## src/rtl/aes_128_pkg.sv

```systemverilog
// Shared definitions for the aes_128 stream loader: word/block geometry and
// the loader FSM state encoding.
package aes_128_pkg;

  localparam int WORD_W   = 32;
  localparam int BLOCK_W  = 128;
  localparam int WORD_CNT = 4;

  typedef enum logic [1:0] {
    LOAD_TEXT = 2'd0,
    LOAD_KEY  = 2'd1,
    ISSUE     = 2'd2
  } loader_state_t;

endpackage

```

## src/rtl/aes_128_loader.sv

```systemverilog
// Assembles 32-bit stream words into a 128-bit plaintext block and key for the
// aes_128 core, with an optional short frame that reuses the previous key.
module aes_128_loader
  import aes_128_pkg::*;
#(
  parameter logic KEY_REUSE_EN = 1'b1
) (
  input  logic                 clk,
  input  logic                 rst,
  input  logic [WORD_W-1:0]    s_data,
  input  logic                 s_valid,
  input  logic                 s_keep_key,
  output logic                 s_ready,
  output logic [BLOCK_W-1:0]   m_in_bus,
  output logic [BLOCK_W-1:0]   m_key,
  output logic                 m_start,
  input  logic                 m_ready,
  output logic                 key_loaded
);

  localparam logic [1:0] LAST_WORD = 2'(WORD_CNT - 1);

  loader_state_t state;
  logic [1:0]    word_cnt;
  logic          keep_flag;

  // Ready is gated by reset directly so no word is taken while rst is high.
  assign s_ready = (state != ISSUE) && !rst;

  always_ff @(posedge clk) begin
    if (rst) begin
      state      <= LOAD_TEXT;
      word_cnt   <= 2'd0;
      keep_flag  <= 1'b0;
      key_loaded <= 1'b0;
      m_start    <= 1'b0;
      m_in_bus   <= '0;
      m_key      <= '0;
    end else begin
      case (state)
        LOAD_TEXT: begin
          if (s_valid) begin
            m_in_bus[BLOCK_W-1-WORD_W*int'(word_cnt) -: WORD_W] <= s_data;
            if (word_cnt == 2'd0) begin
              keep_flag <= s_keep_key;
            end
            if (word_cnt == LAST_WORD) begin
              word_cnt <= 2'd0;
              // The keep request is honoured only once a real key exists.
              if (KEY_REUSE_EN && keep_flag && key_loaded) begin
                state   <= ISSUE;
                m_start <= 1'b1;
              end else begin
                state <= LOAD_KEY;
              end
            end else begin
              word_cnt <= word_cnt + 2'd1;
            end
          end
        end

        LOAD_KEY: begin
          if (s_valid) begin
            m_key[BLOCK_W-1-WORD_W*int'(word_cnt) -: WORD_W] <= s_data;
            if (word_cnt == LAST_WORD) begin
              word_cnt   <= 2'd0;
              state      <= ISSUE;
              m_start    <= 1'b1;
              key_loaded <= 1'b1;
            end else begin
              word_cnt <= word_cnt + 2'd1;
            end
          end
        end

        ISSUE: begin
          if (m_ready) begin
            state    <= LOAD_TEXT;
            m_start  <= 1'b0;
            word_cnt <= 2'd0;
          end
        end

        default: begin
          state    <= LOAD_TEXT;
          m_start  <= 1'b0;
          word_cnt <= 2'd0;
        end
      endcase
    end
  end

endmodule
```

## config.mk

```make
export PLATFORM = asap7
export DESIGN_NAME = aes_128_loader
export DESIGN_NICKNAME = d
export VERILOG_FILES = /design/src/rtl/aes_128_pkg.sv /design/src/rtl/aes_128_loader.sv
export SDC_FILE = /design/constraint.sdc
export NUM_CORES = 1
export LEC_CHECK = 0
export BUFFER_PORTS_ARGS = -buffer_cell BUFx2_ASAP7_75t_R
export CORE_MARGIN = 1
export CORE_UTILIZATION = 54
export CORNER = TC
export CTS_CLUSTER_DIAMETER = 30
export DETAILED_ROUTE_END_ITERATION = 10
export PLACE_DENSITY = 0.81
export SYNTH_ARGS = -nofsm -noshare
export SYNTH_HDL_FRONTEND = slang
export SYNTH_SLANG_ARGS = --single-unit
```

## constraint.sdc

```tcl
# times in ps, capacitances in fF
create_clock -name clk -period 313 [get_ports clk]
set_input_delay 31.3 -clock clk [delete_from_list [all_inputs] [get_ports clk]]
set_output_delay 31.3 -clock clk [all_outputs]
set_load 5 [all_outputs]
```

# After elaboration in Yosys (flattened, before gate mapping)

Cells that the tools add are included.

Logic and storage cells: 55
Output and inout bits: 259
Register bits: 263

Add/sub/neg operators: 3
Shift-type cells: 2
Multiplexer cells: 19
Reduce and logical (&&, ||, !) cells: 13
Equality and inequality tests: 11

Operator list:

| kind                      | number |
|---|---|
| $bwmux 128                | 2 |
| $shift 32x33->159 const A | 1 |
| $shiftx 32x33->159        | 1 |
| $neg 8->33                | 1 |
| $mux 2                    | 8 |
| $ne 2x2->1 const B        | 7 |
| $sub 7x7->8 const A       | 1 |
| $mux 1                    | 6 |
| $pmux 2 s3                | 1 |
| $reduce_and 2->1          | 3 |
| $reduce_and 3->1          | 2 |
| $reduce_and 6->1          | 1 |
| $reduce_and 5->1          | 1 |
| $eq 2x2->1 const B        | 2 |
| $logic_not 2->1           | 2 |
| $pmux 2 s2                | 1 |
| $pmux 1 s3                | 1 |
| $add 2x1->2 const B       | 1 |
| $eq 2x1->1 const B        | 1 |
| $logic_and 1x1->1         | 2 |
| $ne 2x1->1 const B        | 1 |
| $reduce_or 2->1           | 1 |
| $logic_not 1->1           | 1 |

# Depth between registers and ports, before layout

Gate-level depths: netlist of run 1.

Word-level depth: 5
Gate-level depth with buffers: 7
Gate-level depth less buffers: 4

# Worst setup path before layout of run 1

No wires, ideal clock.

Path kind: reg-to-reg
Start point: reg state[0]
End point: reg m_in_bus[10]
Clock period less this slack: 252.8 ps
Cell stages (with the launch flop): 7
Required time: 292.9 ps
Arrival time: 232.7 ps
Buffers on the path: 2
Slack: 60.2 ps
Cells stage by stage: DFFHQNx1 -> INVx2 -> OR5x1 -> BUFx3 -> BUFx6f -> NAND2x1 -> OA211x2

Word-level cells in the longest chain between the ends: 2

RTL lines:

| item                              | line                 | RTL |
|---|---|---|
| from (decl)                       | aes_128_loader.sv:23 | `loader_state_t state;` |
| from (signal assigned)            | aes_128_loader.sv:32 | `state <= LOAD_TEXT;` |
| from (signal assigned)            | aes_128_loader.sv:51 | `state <= ISSUE;` |
| from (signal assigned)            | aes_128_loader.sv:54 | `state <= LOAD_KEY;` |
| $logic_not 2->1                   | aes_128_loader.sv:40 | `case (state)` |
| $reduce_and 2->1 (no source line) | --                   |  |
| to (signal, indexed assignment)   | aes_128_loader.sv:43 | `m_in_bus[BLOCK_W-1-WORD_W*int'(word_cnt) -: WORD_W] <= s_data;` |
| to (decl)                         | aes_128_loader.sv:14 | `output logic [BLOCK_W-1:0] m_in_bus,` |

No other way between the ends.
A chain may end at the register's enable or synchronous reset.

# Worst setup path in the final report of run 1

Start point: reg state[0]
End point: reg m_in_bus[15]

The elaborated chain is that of the path after synthesis.

==> out/summary.txt, run 1 <==
Placed Instance Area - 172 sq um
Worst Path Required - 397 ps
top post-synthesis cells by area - DFFHQNx1 (50%), OA211x2 (20%), NAND2x1 (15%)
Clock power frac - 0.373
Core ar. - 276 sq um
register area share after synthesis - 0.504
commonest non-fill, non-tap cell in the layout - BUFx2
Clock Tree Buf Depth - 3
worst slew pin tran - 141 ps
max_cap viols - 0
num rows - 61
Port Buf Inserts - 295
share of layout cells above drive strength 1 - 0.469
GRT Total Usage - 0.116
Tcrit/Tclk final - 0.972
Die Span Y - 18.8 microns
syn avg cell area - 0.132 sq um
Clock Skew - 8.26 ps
Filler cells - 1373
PwrDens - 11200 mW/mm^2
CTS sink cnt - 263
Synth Register Bits - 263
Net Sw Power - 502 uW
antenna-violating nets left - 0
startpoint types - register
clock root cell - BUFx4
# hold bufs at CTS - 75
setup violators final - 0
Hold Slack - 6.22 ps
Leakage - 0.187 uW
number of diodes - 0
HP Class - input port to register
Synth top area share - 0.504
sum of negative setup slack - 0 ps
uppermost routed layer - M5
Post-CTS Resized - 0
Synth cell types - 24
cell count after synthesis - 1158
number of DRC markers in iteration 0 - 371
Final nets - 1533
Syn-to-layout area delta - 21.2%
CTS Buf Count - 30
pins over their slew limit - 0
Comb pwr share - 0.114
M4 wire len - 509 microns
Setup CP Type - register to register
P_int - 1570 uW
fmax - 3290 MHz
DP HPWL - 2360 microns
routed length per instance - 2.14 microns
Synth warnings - 1
TritonCTS clock tree - built
Boundary Pins - 296
part of the power in registers - 0.513
total global routing overflow - 0
# Post-CTS Setup Buffers - 0
Synth Cell Area - 152 sq um
Syn Nets - 1195
DRC viols - 0
wl on M2 - 1240 microns
RSZ-0062 raised after global routing - false
Hold Fails Final Rpt - 0
Vias/cell - 6.93
Tmin final - 304 ps
DR WL M3 - 1590 microns
DRT Pass-1 Iters - 4
Final GP Congestion - 0.561
Seq. cell area - 76.7 sq um
Arrival @ worst endpoint - 388 ps
largest net degree at the start of global routing - 54
switching share of total power - 0.242
worst vdd ir - 4110 uV
clock transition at the registers of the reported paths - 16 ps
H-tree levels - 1
latest clock arrival within the worst-skew pair - 102 ps
first-pass GRT wire length - 5330 microns
Die Width - 18.8 microns
die area - 353 sq um
most frequent cells in the layout - BUFx2 (380), DFFHQNx1 (263), INVx1 (259), NAND2x1 (258), OA211x2 (258)
Starting Density - 0.552
nature of the critical path endpoint - register
outcome - completed
slew margin rel. - 0.559
R2R cell count - 5
Yosys top cell by area - DFFHQNx1
Routed Wire Length - 3510 microns
multi-input combinational cell area - 55.8 sq um
Tot Pwr - 2080 uW
vias in the first global route - 10300
Final Cell Area - 185 sq um
via count - 11300
Worst Path Max Fanout - 44
Hold Path Depth - 4
[per-stage QoR]
step / util / instances / setup WS, ps
finish: 0.670 / 1637 / 8.74
detailed placement: 0.623 / 1511 / 32.3
global placement: 0.623 / 1511 / 43.0
CTS: 0.670 / 1637 / 17.0
floorplan: - / 1158 / 60.2
global route: 0.670 / 1637 / 6.22
[worst max-delay path: stages (launching register included)]
cell and delay, ps:
DFFHQNx1 78, INVx2 24, OR5x1 58, BUFx6f 32, NAND2x1 27, OA211x2 31
[layout make-up]
class,instances,share of cell area
Timing Repair Buffer,393,0.160
Clock buffer,51,0.0404
Inverter,262,0.0626
Sequential cell,263,0.415
Tap cell,122,0.0193
Multi-Input combinational cell,546,0.302
[power groups by stage]
stage	clock network [uW]	registers [uW]	logic, uW
final	774	1070	236
after global routing	811	1070	246
after CTS	777	1070	236
after detailed placement	0	1100	219
after global placement	0	1100	218
after floorplan	0	1090	161
[flip-flops by register name (all words and copies together) (netlist names)]
name        flops
keep_flag       1
word_cnt        2
m_key         128
m_start         1
key_loaded      1
m_in_bus      128
state           2
[logic make-up after synthesis]
family | synth area share
buf+inv | 0.130
compound gates | 0.207
simple gates | 0.160
flops | 0.504
[cell usage after synthesis]
master    number
AO21x1         4
BUFx2         41
OAI21x1        1
AO22x1         1
BUFx6f        14
INVx1        260
BUFx12f        2
OR4x1          4
OA211x2      258
NOR2x1         3
INVx2          1
OA21x2         1
AOI211x1       1
INVx3          1
DFFHQNx1     263
BUFx4f         5
OAI22x1        1
NAND2x1      258
OR2x2          3
AOI21x1        3
BUFx3         25
OR5x1          2
NAND2x2        1
OR3x1          5
[final timing paths]
path / start / endpoint / slack, ps
worst max-delay path: state[0] / m_in_bus[15] / 9
worst min-delay path: s_data[23] / m_in_bus[23] / 6
worst max register to register: state[0] / m_in_bus[15] / 9
worst min register to register: key_loaded / key_loaded / 58
[per-layer routing]
layer  vias up  track usage
M7           -            0
M6           0            0
M5           0       0.0314
M4         206       0.0424
M3         882        0.225
M2        5886        0.274
M1        4368            -
No activity file was read; power rests on OpenSTA's default activity.
==> run 2, diff against run 1 <==
clock period = 280 ps   (was 313 ps; I/O delays follow)
==> run 2 against run 1 <==
Non-clock buffer count up 5; global-route usage up 0.050 points; die area unchanged; sequential power rose by 11%; worst setup slack lost 2.9 ps; combinational power increased by 13%; clock power grew 8.7%; largest power group unchanged; flip-flop and latch count stayed put; clock skew grew 0.22 ps; critical endpoint is now keep_flag; largest cell class unchanged.
==> out/summary.txt, run 2 (synthesis results as in run 1) <==
outcome - completed (unchanged)
Clock Skew - 8.48 ps (was 8.26 ps)
reg-to-reg slack, setup - 6 ps (was 9 ps)
number of diodes - 0 (unchanged)
max_cap viols - 0 (unchanged)
pins over their slew limit - 0 (unchanged)
Final GP Congestion - 0.559 (was 0.561)
Setup CP Type - register to register (unchanged)
sum of negative setup slack - 0 ps (unchanged)
worst vdd ir - 4860 uV (was 4110 uV)
die area - 353 sq um (unchanged)
Clock Tree Buf Depth - 3 (unchanged)
share of layout cells above drive strength 1 - 0.473 (was 0.469)
PwrDens - 12400 mW/mm^2 (was 11200 mW/mm^2)
post-placement cell count - 1514 (was 1511)
RR Endpoint - keep_flag (was m_in_bus[15])
Die Span Y - 18.8 microns (unchanged)
Arrival @ worst endpoint - 363 ps (was 388 ps)
Starting Density - 0.552 (unchanged)
R2R cell count - 7 (was 5)
slowest cell on the critical path - DFFHQNx1 (unchanged)
worst path cell trace - BUFx3, NAND2x2, OR3x1, BUFx10, NAND2x2, OA211x2, BUFx2 (was INVx2, OR5x1, BUFx6f, NAND2x1, OA211x2)
Crit path max-delay family - buffers and inverters (was simple AND/OR/NAND/NOR gates)
Routed Wire Length - 3500 microns (was 3510 microns)
Tcrit/Tclk final - 0.979 (was 0.972)
startpoint types - register (unchanged)
nature of the critical path endpoint - register (unchanged)
commonest non-fill, non-tap cell in the layout - BUFx2 (unchanged)
Core ar. - 276 sq um (unchanged)
total global routing overflow - 0 (unchanged)
Leakage - 0.188 uW (was 0.187 uW)
via count - 11500 (was 11300)
Hold Crit Endpoint - state[1] (was m_in_bus[23])
TritonCTS clock tree - built (unchanged)
CTS sink cnt - 263 (unchanged)
Worst Path Required - 369 ps (was 397 ps)
largest net degree at the start of global routing - 57 (was 54)
CTS Buf Count - 30 (unchanged)
RSZ-0062 raised after global routing - false (unchanged)
fin cells - 1646 (was 1637)
Hold Fails Final Rpt - 0 (unchanged)
Final Util - 0.673 (was 0.670)
Hold Path Depth - 6 (was 4)
setup violators final - 0 (unchanged)
Regs by FF count - m_in_bus x128, m_key x128 (unchanged)
Die Width - 18.8 microns (unchanged)
latest clock arrival within the worst-skew pair - 101 ps (was 102 ps)
clock transition at the registers of the reported paths - 15 ps (was 16 ps)
DP HPWL - 2360 microns (about the same)
GRT Total Usage - 0.117 (was 0.116)
Top cell by count, worst path - NAND2x2
Boundary Pins - 296 (unchanged)
slew margin rel. - 0.689 (was 0.559)
Tmin final - 274 ps (was 304 ps)
most frequent cells in the layout - BUFx2 (387), DFFHQNx1 (262), INVx1 (259), OA211x2 (258), NAND2x1 (257) (was BUFx2 (380), DFFHQNx1 (263), INVx1 (259), NAND2x1 (258), OA211x2 (258))
DRC viols - 0 (unchanged)
HP Class - input port to register (unchanged)
largest stage delay on the critical path - 55 ps (was 78 ps)
antenna-violating nets left - 0 (unchanged)
clock root cell - BUFx4 (unchanged)
worst slew pin tran - 99.4 ps (was 141 ps)
Critical R2R Launch - state[1] (was state[0])
CP bufs+invs - 3 (was 2)
first-pass GRT wire length - 5370 microns (was 5330 microns)
num rows - 61 (unchanged)
vias in the first global route - 10400 (was 10300)
Worst Path Max Fanout - 44 (unchanged)
Vias/cell - 6.96 (was 6.93)
Syn-to-layout area delta - 21.7% (was 21.2%)
routed length per instance - 2.13 microns (was 2.14 microns)
fmax - 3650 MHz (was 3290 MHz)
Final nets - 1538 (was 1533)
DRT Pass-1 Iters - 4 (unchanged)
Port Buf Inserts - 295 (unchanged)
number of DRC markers in iteration 0 - 339 (was 371)
startpoint of the worst hold path - m_ready (was s_data[23])
H-tree levels - 1 (unchanged)
==> run 2: cell count changes in the layout (fill, tap and decap cells not counted), sizes merged <==
cell,before,now
BUF,444,452
INV,262,263
==> run 2: report_power, final <==
part	internal [uW]	leakage, uW	switching, uW	total [uW]
Clock	462	0.00927	379	841
Combinational	108	0.121	159	267
Sequential	1170	0.0580	24.8	1190
==> run 2: worst max-delay path by stage <==
stage / startpoint / end / slack (ps) / depth (start not counted)
6_report: state[1] / keep_flag / 6 / 7
5_1_grt: state[1] / keep_flag / 2 / 7
4_1_cts: state[1] / s_ready / 12 / 3
3_5_place_dp: word_cnt[1] / m_key[77] / 19 / 5
3_3_place_gp: state[1] / m_in_bus[28] / 24 / 5
2_1_floorplan: state[0] / m_in_bus[10] / 27 / 6
==> run 2: what timing repair did <==
item	in CTS	in global routing
endpoints found under the hold margin	263	0
endpoints found under the setup margin	1	1
setup buffers	1	1
hold buffers	75	0
pin swaps	0	0
resized for setup	0	4
==> run 2: tightest hold or removal path: stages <==
cell and delay, ps:
BUFx2 14, BUFx2 18, BUFx2 17, OR3x1 16
AOI21x1 9, BUFx2 18
==> run 2: metrics by stage <==
step	cell area [sq um]	total power (uW)	hold WS (ps)	setup slack, ps
after floorplan	152	1400	41.2	27.2
after global placement	172	1470	57.0	23.8
after detailed placement	172	1470	58.1	19.3
after CTS	185	2300	0.895	11.5
after global routing	185	2350	0.0264	1.95
final	185	2300	4.53	5.89
==> run 2: final cells by class <==
type | instances | area (sq um)
fill | 1323 | 90.3
sequential | 263 | 76.7
multi-input combinational | 546 | 55.8
timing repair buffer | 398 | 30.5
inverter | 262 | 11.5
clock buffer | 54 | 7.23
tap | 122 | 3.56
clock inverter | 1 | 0.0729
==> run 2: metal layers <==
layer | track usage | part of all wire | wire, microns
M5 | 0.0276 | 0.044 | 154
M4 | 0.0458 | 0.14 | 496
M6 | 0 | 0 | 0
M7 | 0 | 0 | 0
M2 | 0.272 | 0.35 | 1240
M3 | 0.229 | 0.46 | 1610
==> run 3, diff against run 2 <==
CTS_BUF_LIST = BUFx4_ASAP7_75t_R BUFx8_ASAP7_75t_R BUFx16f_ASAP7_75t_R   (was default)
==> run 3 against run 2 <==
Combinational power about the same; clock power is 7.0% higher; worst setup slack worse by 4.4 ps; wire length barely moved; sequential power hardly changed; hold slack improved by 0.71 ps; global-route usage hardly changed; clock-buffer cell count is 1 lower; sequential share of layout area is 0.14 points lower; first-iteration DRC count down 16%; critical endpoint unchanged; largest cell class unchanged.
==> out/summary.txt, run 3 (synthesis results as in run 1) <==
Die Width - 18.8 microns (unchanged)
slew margin rel. - 0.658 (was 0.689)
Leakage - 0.189 uW (was 0.188 uW)
Clock Skew - 8.03 ps (was 8.48 ps)
Port Buf Inserts - 295 (unchanged)
Clock Tree Buf Depth - 3 (unchanged)
latest clock arrival within the worst-skew pair - 100 ps (was 101 ps)
Final nets - 1538 (unchanged)
vias in the first global route - 10500 (was 10400)
nature of the critical path endpoint - register (unchanged)
Hold Fails Final Rpt - 0 (unchanged)
fmax - 3590 MHz (was 3650 MHz)
die area - 353 sq um (unchanged)
RSZ-0062 raised after global routing - false (unchanged)
Vias/cell - 6.95 (was 6.96)
worst slew pin tran - 109 ps (was 99.4 ps)
Die Span Y - 18.8 microns (unchanged)
HP Class - input port to register (unchanged)
via count - 11400 (was 11500)
most frequent cells in the layout - BUFx2 (370), DFFHQNx1 (262), INVx1 (259), OA211x2 (258), NAND2x1 (257) (was BUFx2 (387), DFFHQNx1 (262), INVx1 (259), OA211x2 (258), NAND2x1 (257))
Worst Path Required - 368 ps (was 369 ps)
DP HPWL - 2360 microns (unchanged)
first-pass GRT wire length - 5360 microns (was 5370 microns)
PwrDens - 12700 mW/mm^2 (was 12400 mW/mm^2)
Filler cells - 1313 (was 1323)
number of DRC markers in iteration 0 - 285 (was 339)
Boundary Pins - 296 (unchanged)
Tmin final - 279 ps (was 274 ps)
largest net degree at the start of global routing - 57 (unchanged)
fin cells - 1646 (unchanged)
M4 wire len - 488 microns (was 496 microns)
Regs by FF count - m_in_bus x128, m_key x128 (unchanged)
total global routing overflow - 0 (unchanged)
multi-input combinational cell area - 55.8 sq um (unchanged)
post-placement cell count - 1514 (unchanged)
share of layout cells above drive strength 1 - 0.473 (unchanged)
Final GP Congestion - 0.559 (unchanged)
worst vdd ir - 4580 uV (was 4860 uV)
outcome - completed (unchanged)
clock transition at the registers of the reported paths - 15 ps (about the same)
max_cap viols - 0 (unchanged)
Arrival @ worst endpoint - 367 ps (was 363 ps)
Seq. cell area - 76.7 sq um (unchanged)
DRC viols - 0 (unchanged)
pins over their slew limit - 0 (unchanged)
CTS sink cnt - 263 (unchanged)
Worst Path Max Fanout - 44 (unchanged)
Setup CP Type - register to register (unchanged)
num rows - 61 (unchanged)
H-tree levels - 1 (unchanged)
Syn-to-layout area delta - 22.2% (was 21.7%)
DRT Pass-1 Iters - 4 (unchanged)
number of diodes - 0 (unchanged)
CTS Buf Count - 30 (unchanged)
Core ar. - 276 sq um (unchanged)
setup violators final - 0 (unchanged)
DR WL M3 - 1610 microns (about the same)
sum of negative setup slack - 0 ps (unchanged)
TritonCTS clock tree - built (unchanged)
commonest non-fill, non-tap cell in the layout - BUFx2 (unchanged)
Starting Density - 0.552 (unchanged)
GRT Total Usage - 0.116 (was 0.117)
startpoint types - register (unchanged)
antenna-violating nets left - 0 (unchanged)
Routed Wire Length - 3510 microns (was 3500 microns)
clock root cell - BUFx4 (unchanged)
routed length per instance - 2.13 microns (about the same)
wl on M2 - 1240 microns (unchanged)
Tcrit/Tclk final - 0.995 (was 0.979)
-- run 3: what timing repair did --
item | in CTS | in global routing
hold buffers | 75 | 0
gates resized for setup | 0 | 4
gates cloned | 0 | 0
setup endpoints to repair | 1 | 1
pin swaps | 0 | 0
setup buffers | 1 | 1
endpoints found under the hold margin | 263 | 0
-- run 3: area by class of cell --
type	count	area share
sequential	263	0.412
multi-input combinational	546	0.300
timing repair buffer	398	0.164
inverter	262	0.0621
clock buffer	53	0.0420
tap	122	0.0191
clock inverter	2	0.000705
-- run 3: routing by layer --
metal  GRT usage  part of all wire  vias up
M3         0.227              0.46      869
M7             0                 0        -
M6             0                 0        0
M2         0.273              0.35     5997
M1             -                 -     4382
M4        0.0427              0.14      189
M5        0.0301             0.047        0
-- run 3: where the power goes --
part	leakage [uW]	internal [uW]	switching, uW
Combinational	0.121	108	159
Sequential	0.0580	1170	24.8
Clock	0.0104	522	378
Total	0.189	1800	562
-- run 3: worst paths after layout --
path | startpoint | endpoint | slack [ps] | cells past startpoint
worst min register to register | key_loaded | key_loaded | 58 | 1
worst max-delay path | state[1] | keep_flag | 1 | 7
worst min-delay path | m_ready | state[1] | 5 | 6
worst max register to register | state[1] | keep_flag | 1 | 7
-- run 3: critical path: stages (launching register included) --
cell and delay, ps:
DFFHQNx1 55, BUFx3 25, NAND2x2 13, OR3x1 38, BUFx10 32, NAND2x2 23
OA211x2 29, BUFx2 18
-- run 3: through the flow --
step	hold WS [ps]	setup WS (ps)	cell area [sq um]	util	power, uW
after floorplan	41.2	27.2	152	-	1400
after global placement	57.0	23.8	172	0.625	1470
after detailed placement	58.1	19.3	172	0.625	1470
after CTS	1.03	11.6	186	0.674	2360
after global routing	0.230	1.74	186	0.675	2410
final	5.24	1.49	186	0.675	2360
